==> src/rtl/camera_capture_param.sv <==
// camera_capture_param
//   DVP (OV7670-style) pixel capture. Assembles one or two bytes per pixel
//   from p_data under vsync/href framing, applies optional X/Y decimation,
//   generates linear frame-buffer write addresses and flags malformed
//   lines and frames.
//
// Ports
//   p_clock      pixel clock, rising edge
//   rst_n        asynchronous active-low reset
//   enable       capture arm, sampled at frame boundaries only
//   byte_swap    0: first byte is MSB, 1: first byte is LSB (latched at frame start)
//   vsync, href  frame / line framing, active high
//   p_data       camera data bus
//   pixel_data   assembled pixel, valid with pixel_valid
//   pixel_valid  one-cycle strobe per kept pixel
//   wraddr       frame-buffer address of the current pixel_data
//   line_done    pulse at the href fall of a kept line
//   frame_done   pulse at end of frame
//   line_err     sticky per frame: a line had wrong length or odd byte count
//   frame_err    sticky per frame: line count differed from V_ACTIVE
//
// State  | Meaning
// -------+--------------------------------------------------------------
// IDLE   | disarmed, waiting for a vsync rise with enable=1
// SYNC   | vsync high, waiting for it to drop before the frame body
// FRAME  | frame body: bytes captured while href=1, lines counted
module camera_capture_param #(
    parameter int DATA_W        = 8,
    parameter int BYTES_PER_PIX = 2,
    parameter int H_ACTIVE      = 640,
    parameter int V_ACTIVE      = 480,
    parameter int DEC_X         = 1,
    parameter int DEC_Y         = 1,
    parameter int ADDR_W        = 19
) (
    input  logic                            p_clock,
    input  logic                            rst_n,
    input  logic                            enable,
    input  logic                            byte_swap,
    input  logic                            vsync,
    input  logic                            href,
    input  logic [DATA_W-1:0]               p_data,
    output logic [DATA_W*BYTES_PER_PIX-1:0] pixel_data,
    output logic                            pixel_valid,
    output logic [ADDR_W-1:0]               wraddr,
    output logic                            line_done,
    output logic                            frame_done,
    output logic                            line_err,
    output logic                            frame_err
);

    localparam int          PIX_W  = DATA_W * BYTES_PER_PIX;
    // Decimation factors are powers of two, so "mod N" is a mask.
    localparam logic [15:0] X_MASK = 16'(DEC_X - 1);
    localparam logic [15:0] Y_MASK = 16'(DEC_Y - 1);

    typedef enum logic [1:0] {
        IDLE  = 2'd0,
        SYNC  = 2'd1,
        FRAME = 2'd2
    } state_t;

    state_t       state;
    logic         vsync_q;
    logic         href_q;
    logic         phase;
    logic         swap_lat;
    logic [15:0]  x_cnt;
    logic [15:0]  y_cnt;

    logic         vsync_rise;
    logic         href_fall;
    logic         in_frame;
    logic         line_close;
    logic         byte_take;
    logic         pix_done;
    logic         x_keep;
    logic         y_keep;
    logic [15:0]  y_after;
    logic [PIX_W-1:0] pix_asm;

    always_comb begin
        vsync_rise = vsync & ~vsync_q;
        href_fall  = ~href & href_q;
        in_frame   = (state == FRAME);
        // A vsync rise with href still high closes the line first.
        line_close = in_frame && (href_fall || (vsync_rise && href));
        byte_take  = in_frame && href && !vsync_rise;
        pix_done   = byte_take && ((BYTES_PER_PIX == 1) || phase);
        x_keep     = ((x_cnt & X_MASK) == 16'd0);
        y_keep     = ((y_cnt & Y_MASK) == 16'd0);
        y_after    = y_cnt + {15'd0, line_close};
    end

    generate
        if (BYTES_PER_PIX == 2) begin : g_two_byte
            logic [DATA_W-1:0] byte_hold;

            always_ff @(posedge p_clock or negedge rst_n) begin
                if (!rst_n) begin
                    byte_hold <= '0;
                end else if (byte_take && !phase) begin
                    byte_hold <= p_data;
                end
            end

            assign pix_asm = swap_lat ? {p_data, byte_hold} : {byte_hold, p_data};
        end else begin : g_one_byte
            assign pix_asm = p_data;
        end
    endgenerate

    always_ff @(posedge p_clock or negedge rst_n) begin
        if (!rst_n) begin
            state       <= IDLE;
            vsync_q     <= 1'b0;
            href_q      <= 1'b0;
            phase       <= 1'b0;
            swap_lat    <= 1'b0;
            x_cnt       <= '0;
            y_cnt       <= '0;
            pixel_data  <= '0;
            pixel_valid <= 1'b0;
            wraddr      <= '0;
            line_done   <= 1'b0;
            frame_done  <= 1'b0;
            line_err    <= 1'b0;
            frame_err   <= 1'b0;
        end else begin
            vsync_q     <= vsync;
            href_q      <= href;
            pixel_valid <= 1'b0;
            line_done   <= 1'b0;
            frame_done  <= 1'b0;

            // Address advances the cycle after its strobe, so it stays
            // aligned with pixel_data during pixel_valid.
            if (pixel_valid) begin
                wraddr <= wraddr + ADDR_W'(1);
            end

            case (state)
                IDLE: begin
                    if (vsync_rise && enable) begin
                        state <= SYNC;
                    end
                end

                SYNC: begin
                    if (!vsync) begin
                        state     <= FRAME;
                        wraddr    <= '0;
                        x_cnt     <= '0;
                        y_cnt     <= '0;
                        phase     <= 1'b0;
                        line_err  <= 1'b0;
                        frame_err <= 1'b0;
                        swap_lat  <= byte_swap;
                    end
                end

                FRAME: begin
                    if (byte_take) begin
                        phase <= (BYTES_PER_PIX == 2) ? ~phase : 1'b0;
                        if (pix_done) begin
                            if (x_cnt != 16'hFFFF) begin
                                x_cnt <= x_cnt + 16'd1;
                            end
                            if (x_keep && y_keep) begin
                                pixel_data  <= pix_asm;
                                pixel_valid <= 1'b1;
                            end
                        end
                    end

                    if (line_close) begin
                        if (y_keep) begin
                            line_done <= 1'b1;
                        end
                        if ((x_cnt != 16'(H_ACTIVE)) || phase) begin
                            line_err <= 1'b1;
                        end
                        x_cnt <= '0;
                        phase <= 1'b0;
                        y_cnt <= y_after;
                    end

                    if (vsync_rise) begin
                        frame_done <= 1'b1;
                        if (y_after != 16'(V_ACTIVE)) begin
                            frame_err <= 1'b1;
                        end
                        state <= enable ? SYNC : IDLE;
                    end
                end

                default: state <= IDLE;
            endcase
        end
    end

endmodule

==> config.mk <==
export PLATFORM = ihp-sg13g2
export DESIGN_NAME = camera_capture_param
export DESIGN_NICKNAME = d
export VERILOG_FILES = /design/src/rtl/camera_capture_param.sv
export SDC_FILE = /design/constraint.sdc
export NUM_CORES = 1
export LEC_CHECK = 0
export ABC_AREA = 1
export BUFFER_PORTS_ARGS = -buffer_cell sg13g2_buf_4
export CORE_MARGIN = 17
export CORE_UTILIZATION = 55
export CTS_CLUSTER_DIAMETER = 40
export DETAILED_ROUTE_END_ITERATION = 16
export PLACE_DENSITY = 0.87
export REMOVE_ABC_BUFFERS = 1
export SLEW_MARGIN = 40
export SYNTH_ARGS = -nofsm -noshare
export SYNTH_HDL_FRONTEND = slang
export SYNTH_SLANG_ARGS = --single-unit
==> constraint.sdc <==
create_clock -name p_clock -period 2.2 [get_ports p_clock]
set_input_delay 0.44 -clock p_clock [delete_from_list [all_inputs] [get_ports p_clock]]
set_output_delay 0.44 -clock p_clock [all_outputs]
set_load 0.005 [all_outputs]
==> summary.txt, run 1 <==
Clock network
  • Cts hold-fix bufs: 0
  • Worst skew pair latency: between 300 and 400 ps
  • CTS tree: done
  • # clock sinks: between 80 and 90
  • CTS Buf Count: 17
  • CTS root buffer: buf_4
  • CTS max path bufs: 2
  • H-tree depth: 4
  • Clk slew on worst S/H paths: about 40 ps

Route
  • Vias per cell: 5.97
  • Drt pass-1 iters: 5
  • Wire length per cell: ~23 um
  • Post-route ant nets: 0
  • DRC viols: 0
  • DRT Wirelength: ~13000 um
  • Initial DRC count: roughly 280
  • Vias: around 3500

Worst setup path
  • Crit path top cell by count: buf_1
  • Reg2Reg Depth: 19
  • Arr. time, crit path: approximately 2300 ps
  • Worst setup path end: y_cnt[7]
  • WS Path Type: register to register
  • Worst setup startpoint: state[0]
  • Worst reg2reg path startpoint: state[0]
  • WP depth: 19
  • Critical Path Sink Type: register
  • Worst-path cell chain: inv_4 > nand2_2 > nor2_2 > nand3_1 > nor3_2 > nand4_1 > nor3_2 > buf_1 > buf_1 > buf_1 > buf_1 > buf_1 > buf_1 > buf_1 > buf_1 > buf_1 > buf_1 > nand3b_1 > o21ai_1
  • Crit-path slowest cell: nand4_1
  • Worst path required time: 2420 ps
  • Worst path bufs/invs: 11
  • Crit path max fanout: 6
  • Delay-heaviest family, CP: simple AND/OR/NAND/NOR gates
  • Worst R2R Setup Slack: a little over 70 ps
  • CP peak stage delay: ~220 ps
  • Worst setup SP type: register
  • Reg-to-reg endpoint: y_cnt[7]

Logic synthesis
  • Synth area leader: dfrbpq_1
  • Post-Syn Area: roughly 7400 um^2
  • Synth Register Bits: between 80 and 90
  • Syn Inst Count: approximately 460
  • Primary FF master, synth: dfrbpq_1
  • Synth top area share: 0.568
  • Count leader, synth: dfrbpq_1
  • Yosys warns: 1
  • Avg Inst Size Synth: ~16 um^2
  • Post-synth top cells: dfrbpq_1, nand2_1, inv_1
  • Unique masters post-synth: 26
  • Register area share after synthesis: 0.568
  • Synth area leaders: dfrbpq_1, nand2_1, o21ai_1, inv_1, nor2_1

Status
  • Status: finished with violations
  • Violated checks: fanout limit

Placed design
  • HPWL after DPL: about 9900 um
  • Pre-CTS WS: -32.8 ps
  • Buffers on Ports: 53
  • RD Place Congestion: ~0.50

Pwr
  • Pwr Density: ~530 nW/um^2
  • Leakage: 319 nW
  • Max rail drop VDD: a little under 7 mV

Timing
  • Final Cycle Share: 0.967
  • Worst-margin pin slew: between 200 and 250 ps
  • Slew Viols, Final: 0
  • Max-fanout violation count: 1
  • Final setup viols: 0
  • Final Hold Viols: 0
  • Setup tns final: 0 ps
  • Minimum clock period: 2130 ps
  • Rel. slew slack: 0.906
  • Layout Skew: approximately 4.5 ps
  • Worst Slack Setup Final: approximately 73 ps
  • Fmax: ~0.47 GHz

Cells and area
  • Area Growth Syn to Fin: 21.9%
  • Multi-input logic area: between 2000 and 3000 um^2
  • Reg area: between 4000 and 5000 um^2
  • Share of layout cells above drive strength 1: 0.202
  • NumNets Final: slightly below 600
  • Ant. Diodes: 0
  • Final Util: 0.690
  • Layout filler cell count: 580

Global routing
  • Global Route Usage Sum: 0.0816
  • Vias in the first global route: 3400
  • GR Layer Usage Metal2: 0.217
  • Busiest grt layer: Metal2
  • Largest net degree at the start of global routing: 17
  • Metal3 GRT Util: 0.119
  • Initial antenna violation count: 0
  • Global-route track usage on Metal4: 0.00184
  • First-pass GRT wire length: about 21000 um
  • Total gr overflow: 0

Floorplan
  • Die area: around 23000 um^2
  • Initial Util: 0.566
  • Well Taps: 0
  • Site Rows: 30
  • Chip height: between 150 and 200 um
  • DIE WIDTH: roughly 150 um
  • # IOs: between 50 and 60
  • Placeable Area: roughly 13000 um^2

Run
  • Max-cap violation count: 0

Hold path
  • Worst Hold Class: primary input to register
[worst min path at each step]
stage / endpoint / cells after the start / slack, ps / startpoint
after floorplan: y_cnt[15] / 2 / 270 / y_cnt[15]
after global placement: pixel_data[12] / 2 / 280 / pixel_data[12]
after detailed placement: pixel_data[9] / 2 / 280 / pixel_data[9]
after CTS: href_q / 1 / 190 / href
after global routing: href_q / 1 / 180 / href
final: href_q / 1 / 200 / href
[kinds of logic after synthesis]
group,count (synthesis),synth area share
AOI/OAI and AO/OA,75,0.0963
xor gates and xnor gates,9,0.0176
buffers and inverters,73,0.0587
DFF,86,0.568
muxes,10,0.0245
and+or+nand+nor,203,0.235
[where the power goes]
group	internal (mW)	switching, mW
registers	2.63	0.166
logic	0.481	0.512
clock network	0.562	0.398
[worst reg2reg max path, delay by kind of cell (launching register included)]
kind,cells,stage delay [ps]
AND/OR/NAND/NOR,7,970
buffers and inverters,11,780
flip-flops,1,200
AO/OA/AOI/OAI,1,50
[stage by stage]
stage | cells | power [mW] | hold slack, ps | instance area, um^2
final | 588 | 4.75 | 205 | 9050
after global placement | 535 | 3.73 | 280 | 8380
after floorplan | 446 | 3.30 | 268 | 7340
after CTS | 562 | 4.75 | 194 | 8820
after detailed placement | 535 | 3.78 | 284 | 8380
after global routing | 588 | 4.98 | 175 | 9050
[metal layers]
metal / share of wire / up-vias / wire, um
Metal5: 0 / - / 0
Metal4: 0.058 / 0 / 765
Metal3: 0.41 / 145 / 5410
Metal2: 0.53 / 1564 / 7090
Metal1: - / 1800 / -
[state kept, by name, summed over array words and instances (netlist names)]
name and cells:
g_two_byte.byte_hold 8, pixel_valid 1, href_q 1, wraddr 19
vsync_q 1, x_cnt 16, phase 1, frame_done 1
frame_err 1, state 2, line_done 1, pixel_data 16
y_cnt 16, swap_lat 1, line_err 1
[placed cells by master (no fill, tap or decap), drive strengths merged]
master / Yosys / final
xnor2: 9 / 9
a22oi: 3 / 3
o21ai: 47 / 47
nand4: 9 / 9
nor2b: 9 / 9
nor4: 1 / 1
and2: 1 / 1
a21o: 8 / 8
nand3b: 1 / 1
a21oi: 17 / 17
nor3: 25 / 25
buf: 10 / 132
nand2: 82 / 82
inv: 63 / 73
mux2: 10 / 10
nand3: 13 / 13
nor2: 53 / 53
dfrbpq: 86 / 86
nand2b: 9 / 9
[final cells by class]
class	instances	area share
Timing Repair Buffer	115	0.135
Multi-Input combinational cell	297	0.310
Clock inverter	10	0.00602
Clock buffer	17	0.0433
Sequential cell	86	0.466
Inverter	63	0.0393
[timing repair]
action | in CTS | in global routing
setup endpoints to repair | 0 | 20
gates resized for setup | 0 | 12
endpoints found under the hold margin | 0 | 0
setup buffers | 0 | 26
(Power assumes the default switching activity.)
==> inputs of run 2 (changes only) <==
CELL_PAD_IN_SITES_DETAIL_PLACEMENT = 0   (was not set)
CELL_PAD_IN_SITES_GLOBAL_PLACEMENT = 2   (was not set)
CORE_UTILIZATION = 38   (was 55)
PLACE_DENSITY = 0.89   (was 0.87)
RECOVER_POWER = 100   (was not set)
==> run 2 against run 1 <==
- the run still ends with fanout limit unresolved
- maximum frequency up 5.6%
- critical path depth up 2
- count of clock-buffer cells in the layout unchanged
==> summary.txt, run 2 (synthesized netlist as in run 1, its figures left out) <==
Worst setup path
  • Crit path max fanout: 3
  • Worst setup SP type: register
  • Critical Path Sink Type: register
  • Crit path top cell by count: nor2b_2
  • Crit-path slowest cell: dfrbpq_1
  • Delay-heaviest family, CP: simple AND/OR/NAND/NOR gates
  • CP peak stage delay: roughly 200 ps
  • Arr. time, crit path: between 2000 and 2500 ps
  • Worst path bufs/invs: 1
  • Worst path required time: 2370 ps
  • WS Path Type: register to register
  • Worst R2R Setup Slack: approximately 180 ps
  • Worst-path cell chain: nand2_1 > nor2b_2 > and2_1 > nand2_1 > nor2b_2 > nand2_1 > nor2b_2 > nand2_2 > nor2b_2 > nand2_1 > nor2b_2 > nand2_2 > nor2b_2 > nand2_2 > nor2b_2 > nand2_1 > nor2b_2 > nand2_1 > inv_1 > nor2_1 > nor3_1

Placed design
  • RD Place Congestion: about 0.51
  • Buffers on Ports: 53
  • Post-DP Area: around 8400 um^2
  • Pre-CTS WS: -3.38 ps
  • HPWL after DPL: between 9000 and 10000 um

Route
  • Metal4 routed WL: 89 um
  • Metal2 wire length: roughly 6600 um
  • Initial DRC count: between 100 and 150
  • Wire length per cell: about 22 um
  • Post-route ant nets: 0
  • DRT Wirelength: ~12000 um
  • DR WL Metal3: 5680 um
  • Vias: between 3000 and 4000
  • Drt pass-1 iters: 7
  • DRC viols: 0
  • Vias per cell: between 5 and 6

Hold path
  • Worst Hold Class: primary input to register

Timing
  • Max-fanout violation count: 1
  • Final setup viols: 0
  • Minimum clock period: 2020 ps
  • Final Cycle Share: 0.916
  • Slew Viols, Final: 0
  • RSZ-0062 raised after global routing: no
  • Worst Slack Setup Final: around 180 ps
  • Rel. slew slack: 0.907
  • Fmax: 0.496 GHz
  • Final Hold Viols: 0
  • Worst-margin pin slew: around 230 ps
  • Layout Skew: 14.0 ps

Floorplan
  • Initial Util: 0.392
  • Placeable Area: ~19000 um^2
  • # IOs: 54
  • DIE WIDTH: 174 um
  • Well Taps: 0
  • Die area: ~30000 um^2
  • Site Rows: 36
  • Chip height: ~170 um

Pwr
  • Max rail drop VDD: ~15 mV
  • Pwr Density: between 500 and 600 nW/um^2
  • Gate power share: 0.179
  • Power, Total: roughly 5.4 mW
  • Leakage: roughly 660 nW
  • Clock power frac: 0.301
  • Net Sw Power: 1.15 mW
  • Share of power burned in registers: 0.521
  • Net Sw Frac: 0.215
  • Pint: between 4 and 5 mW

Global routing
  • Largest net degree at the start of global routing: 17
  • Global Route Usage Sum: 0.0584
  • Total gr overflow: 0
  • Vias in the first global route: ~3400
  • First-pass GRT wire length: a little over 20000 um
  • Initial antenna violation count: 0

Cells and area
  • Final Util: 0.487
  • Max reg flops: 19
  • Final instance area: ~9200 um^2
  • Area Growth Syn to Fin: 24.2%
  • Share of layout cells above drive strength 1: 0.144
  • Commonest cells after routing, fill and taps aside: dfrbpq_1, nand2_1, inv_1, o21ai_1, buf_1
  • Ant. Diodes: 0
  • NumNets Final: slightly below 600
  • Largest Register: wraddr
  • Commonest non-fill, non-tap cell in the layout: dfrbpq_1

Clock network
  • # clock sinks: 86
  • Clk slew on worst S/H paths: approximately 30 ps
  • CTS root buffer: buf_8
  • CTS tree: done
  • CTS max path bufs: 2
  • Cts hold-fix bufs: 0
  • H-tree depth: 4
  • CTS Buf Count: 17
  • Worst skew pair latency: 300 ps

Status
  • Violated checks: fanout limit
  • Status: finished with violations

Run
  • Max-cap violation count: 0
-- run 2: stage by stage --
step / instances / hold slack [ps] / setup TNS (ps)
final: 571 / 267 / 0
after global routing: 571 / 235 / 0
after CTS: 565 / 230 / 0
after detailed placement: 538 / 281 / -3.38
after global placement: 538 / 280 / 0
after floorplan: 446 / 268 / 0
-- run 2: what timing repair did --
item	4_1_cts	5_1_grt
setup endpoints to repair	0	15
resized for setup	0	4
setup buffers	0	6
-- run 2: worst reg2reg max path: cells and delay by family, from the launching register on --
family | cells | stage delay, ps
flops | 1 | 200
buf+inv | 1 | 50
simple gates | 20 | 1670
-- run 2: final cells by class --
class	instances	area, um^2
flip-flops and latches	86	4210
inverters	63	356
fillers	1090	9720
repair buffers	98	1080
clock inverters	10	54.4
clock buffers	17	749
multi-input cells	297	2770
-- run 2: layer usage --
metal / GRT usage / vias up / part of all wire
Metal5: 0 / - / 0
Metal4: 0 / 0 / 0.0072
Metal3: 0.0952 / 18 / 0.46
Metal2: 0.144 / 1491 / 0.53
Metal1: - / 1764 / -
-- run 2: path summary, 6_finish.rpt --
check	from	to	depth (start not counted)
worst max-delay path	pixel_valid	wraddr[18]	21
worst min-delay path	vsync	vsync_q	1
worst max register to register	pixel_valid	wraddr[18]	21
worst min register to register	line_err	line_err	2
max in group asynchronous	rst_n	wraddr[14]	4
min in group asynchronous	rst_n	x_cnt[5]	1
-- run 2: power by group through the flow --
stage	Combinational [mW]	Sequential, mW	Clock [mW]
5_1_grt	1.08	2.83	1.71
6_report	0.957	2.79	1.61
2_1_floorplan	0.495	2.80	0
4_1_cts	0.978	2.80	1.64
3_5_place_dp	0.970	2.81	0
3_3_place_gp	0.963	2.80	0
==> inputs of run 3 (changes only) <==
--- a/config.mk
+++ b/config.mk
@@ -8,11 +8,9 @@
 export ABC_AREA = 1
 export BUFFER_PORTS_ARGS = -buffer_cell sg13g2_buf_4
-export CELL_PAD_IN_SITES_DETAIL_PLACEMENT = 0
-export CELL_PAD_IN_SITES_GLOBAL_PLACEMENT = 2
 export CORE_MARGIN = 17
-export CORE_UTILIZATION = 38
+export CORE_UTILIZATION = 50
 export CTS_CLUSTER_DIAMETER = 40
 export DETAILED_ROUTE_END_ITERATION = 16
-export PLACE_DENSITY = 0.89
+export PLACE_DENSITY = 0.8
 export RECOVER_POWER = 100
 export REMOVE_ABC_BUFFERS = 1
==> constraint.sdc (replaced) <==
create_clock -name p_clock -period 2.2 [get_ports p_clock]
set_input_delay 0.55 -clock p_clock [delete_from_list [all_inputs] [get_ports p_clock]]
set_output_delay 0.55 -clock p_clock [all_outputs]
set_load 0.005 [all_outputs]
==> run 3 against run 2 <==
- the flow still finishes with violations (fanout limit)
- largest power group unchanged
- final area decreased by 3.4%
- cell count increased by 0.70%
- power decreased by 13%
- maximum frequency increased by 1.2%
- sequential share of layout area increased by 1.7 points
- sequential power about the same
- via count increased by 0.21%
- register-to-register slack improved by 20 ps
- wire length decreased by 1.5%
==> summary.txt, run 3 (synthesized netlist as in run 1, its figures left out) <==
Floorplan
  • Initial Util: 0.521
  • Site Rows: 31
  • Chip height: 156 um
  • # IOs: 54
  • Placeable Area: 14200 um^2
  • Well Taps: 0
  • DIE WIDTH: 156 um
  • Die area: approximately 24000 um^2

Worst setup path
  • Worst setup SP type: register
  • Critical Path Sink Type: register
  • WS Path Type: register to register
  • Worst R2R Setup Slack: 210 ps
  • Arr. time, crit path: about 2200 ps
  • Crit path max fanout: 8
  • Worst path required time: ~2400 ps

Global routing
  • Total gr overflow: 0
  • Largest net degree at the start of global routing: 17
  • Vias in the first global route: 3409
  • Global Route Usage Sum: 0.0719
  • Initial antenna violation count: 0
  • First-pass GRT wire length: between 20000 and 25000 um

Cells and area
  • Commonest non-fill, non-tap cell in the layout: dfrbpq_1
  • NumNets Final: a little under 600
  • Commonest cells after routing, fill and taps aside: dfrbpq_1, inv_1, nand2_1, buf_1, o21ai_1
  • Max reg flops: 19
  • Ant. Diodes: 0
  • Largest Register: wraddr
  • Share of layout cells above drive strength 1: 0.122
  • Area Growth Syn to Fin: 20.0%

Timing
  • Final Hold Viols: 0
  • Final Cycle Share: 0.905
  • Rel. slew slack: 0.915
  • Fmax: approximately 0.5 GHz
  • Slew Viols, Final: 0
  • Minimum clock period: between 1500 and 2000 ps
  • Worst-margin pin slew: approximately 210 ps
  • Max-fanout violation count: 1
  • Layout Skew: roughly 3.4 ps
  • Final setup viols: 0
  • Worst Slack Setup Final: approximately 210 ps

Route
  • Post-route ant nets: 0
  • Vias: approximately 3300
  • Vias per cell: 5.70
  • Metal4 routed WL: between 400 and 500 um
  • Initial DRC count: 189
  • Metal2 wire length: between 6000 and 7000 um
  • Wire length per cell: between 20 and 25 um
  • DRT Wirelength: roughly 12000 um
  • DRC viols: 0
  • Drt pass-1 iters: 4
  • DR WL Metal3: roughly 5200 um

Status
  • Status: finished with violations
  • Violated checks: fanout limit

Run
  • Max-cap violation count: 0

Clock network
  • CTS root buffer: buf_4
  • CTS tree: done
  • CTS Buf Count: 17
  • Clk slew on worst S/H paths: around 30 ps
  • Cts hold-fix bufs: 0
  • H-tree depth: 4
  • Worst skew pair latency: 330 ps
  • # clock sinks: 86
  • CTS max path bufs: 2

Pwr
  • Gate power share: 0.202
  • Pwr Density: between 500 and 600 nW/um^2
  • Max rail drop VDD: around 7.4 mV
  • Power, Total: around 4.7 mW
  • Clock power frac: 0.204
  • Net Sw Power: 1.04 mW
  • Share of power burned in registers: 0.594
  • Net Sw Frac: 0.221
  • Pint: ~3.6 mW
  • Leakage: between 300 and 400 nW

Hold path
  • Worst Hold Class: register to register

Placed design
  • RD Place Congestion: ~0.50
  • HPWL after DPL: 9570 um
  • Pre-CTS WS: a little under 50 ps
  • Buffers on Ports: 53
[run 3: cell types whose count changed in the layout (fill, tap and decap cells not counted), sizes merged]
cell         previous run  this run
dlygate4sd2            21        38
buf                    94        81
[run 3: worst paths after layout]
kind | start | cells after the start | to
max | x_cnt[0] | 21 | x_cnt[9]
min | pixel_data[10] | 2 | pixel_data[10]
max reg2reg | x_cnt[0] | 21 | x_cnt[9]
min reg2reg | pixel_data[10] | 2 | pixel_data[10]
max in group asynchronous | rst_n | 3 | line_err
min in group asynchronous | rst_n | 1 | wraddr[17]
[run 3: worst max-delay path, stage by stage, from the launching register on]
cell      delay (ps)
dfrbpq_2         210
nand2_2           90
nor2_2            70
nand2_2           80
nor2_2            90
nand2_2           60
nor2_2            80
nand2_2           70
nor2_2            90
nand2_2           70
nor2_2            80
nand2_2           60
nor2_2            70
nand2_1           80
nor2_2            90
nand2_1           80
nand2_2           50
nand2_1           70
nand2_2           50
buf_4            130
a21oi_1           60
o21ai_1          110
[run 3: what timing repair did]
item,in CTS,in global routing
setup buffers,0,7
setup endpoints to repair,0,18
resized for setup,0,12
[run 3: layout make-up]
class | instances | area [um^2]
clock inverters | 10 | 54.4
multi-input cells | 297 | 2780
clock buffers | 17 | 392
flip-flops and latches | 86 | 4220
repair buffers | 102 | 1100
inverters | 63 | 356
fillers | 699 | 5330
[run 3: per-layer routing]
metal | GRT usage | part of all wire
Metal2 | 0.183 | 0.54
Metal3 | 0.111 | 0.42
Metal5 | 0 | 0
Metal4 | 0.00206 | 0.035
[run 3: stage by stage]
step                      TNS [ps]  hold slack, ps  cell area [um^2]   util  instances
after floorplan                  0             268              7340      -        446
after detailed placement         0             286              8420  0.592        541
after global routing         -83.0             302              8900  0.626        575
after global placement           0             280              8420  0.592        541
after CTS                        0             296              8870  0.623        568
final                            0             289              8900  0.626        575
[run 3: power groups by stage]
stage	sequential [mW]	combinational [mW]	clock (mW)
global placement	2.80	0.952	0
detailed placement	2.81	0.980	0
floorplan	2.80	0.495	0
CTS	2.79	0.983	0.972
finish	2.77	0.945	0.955
global route	2.81	1.06	1.03
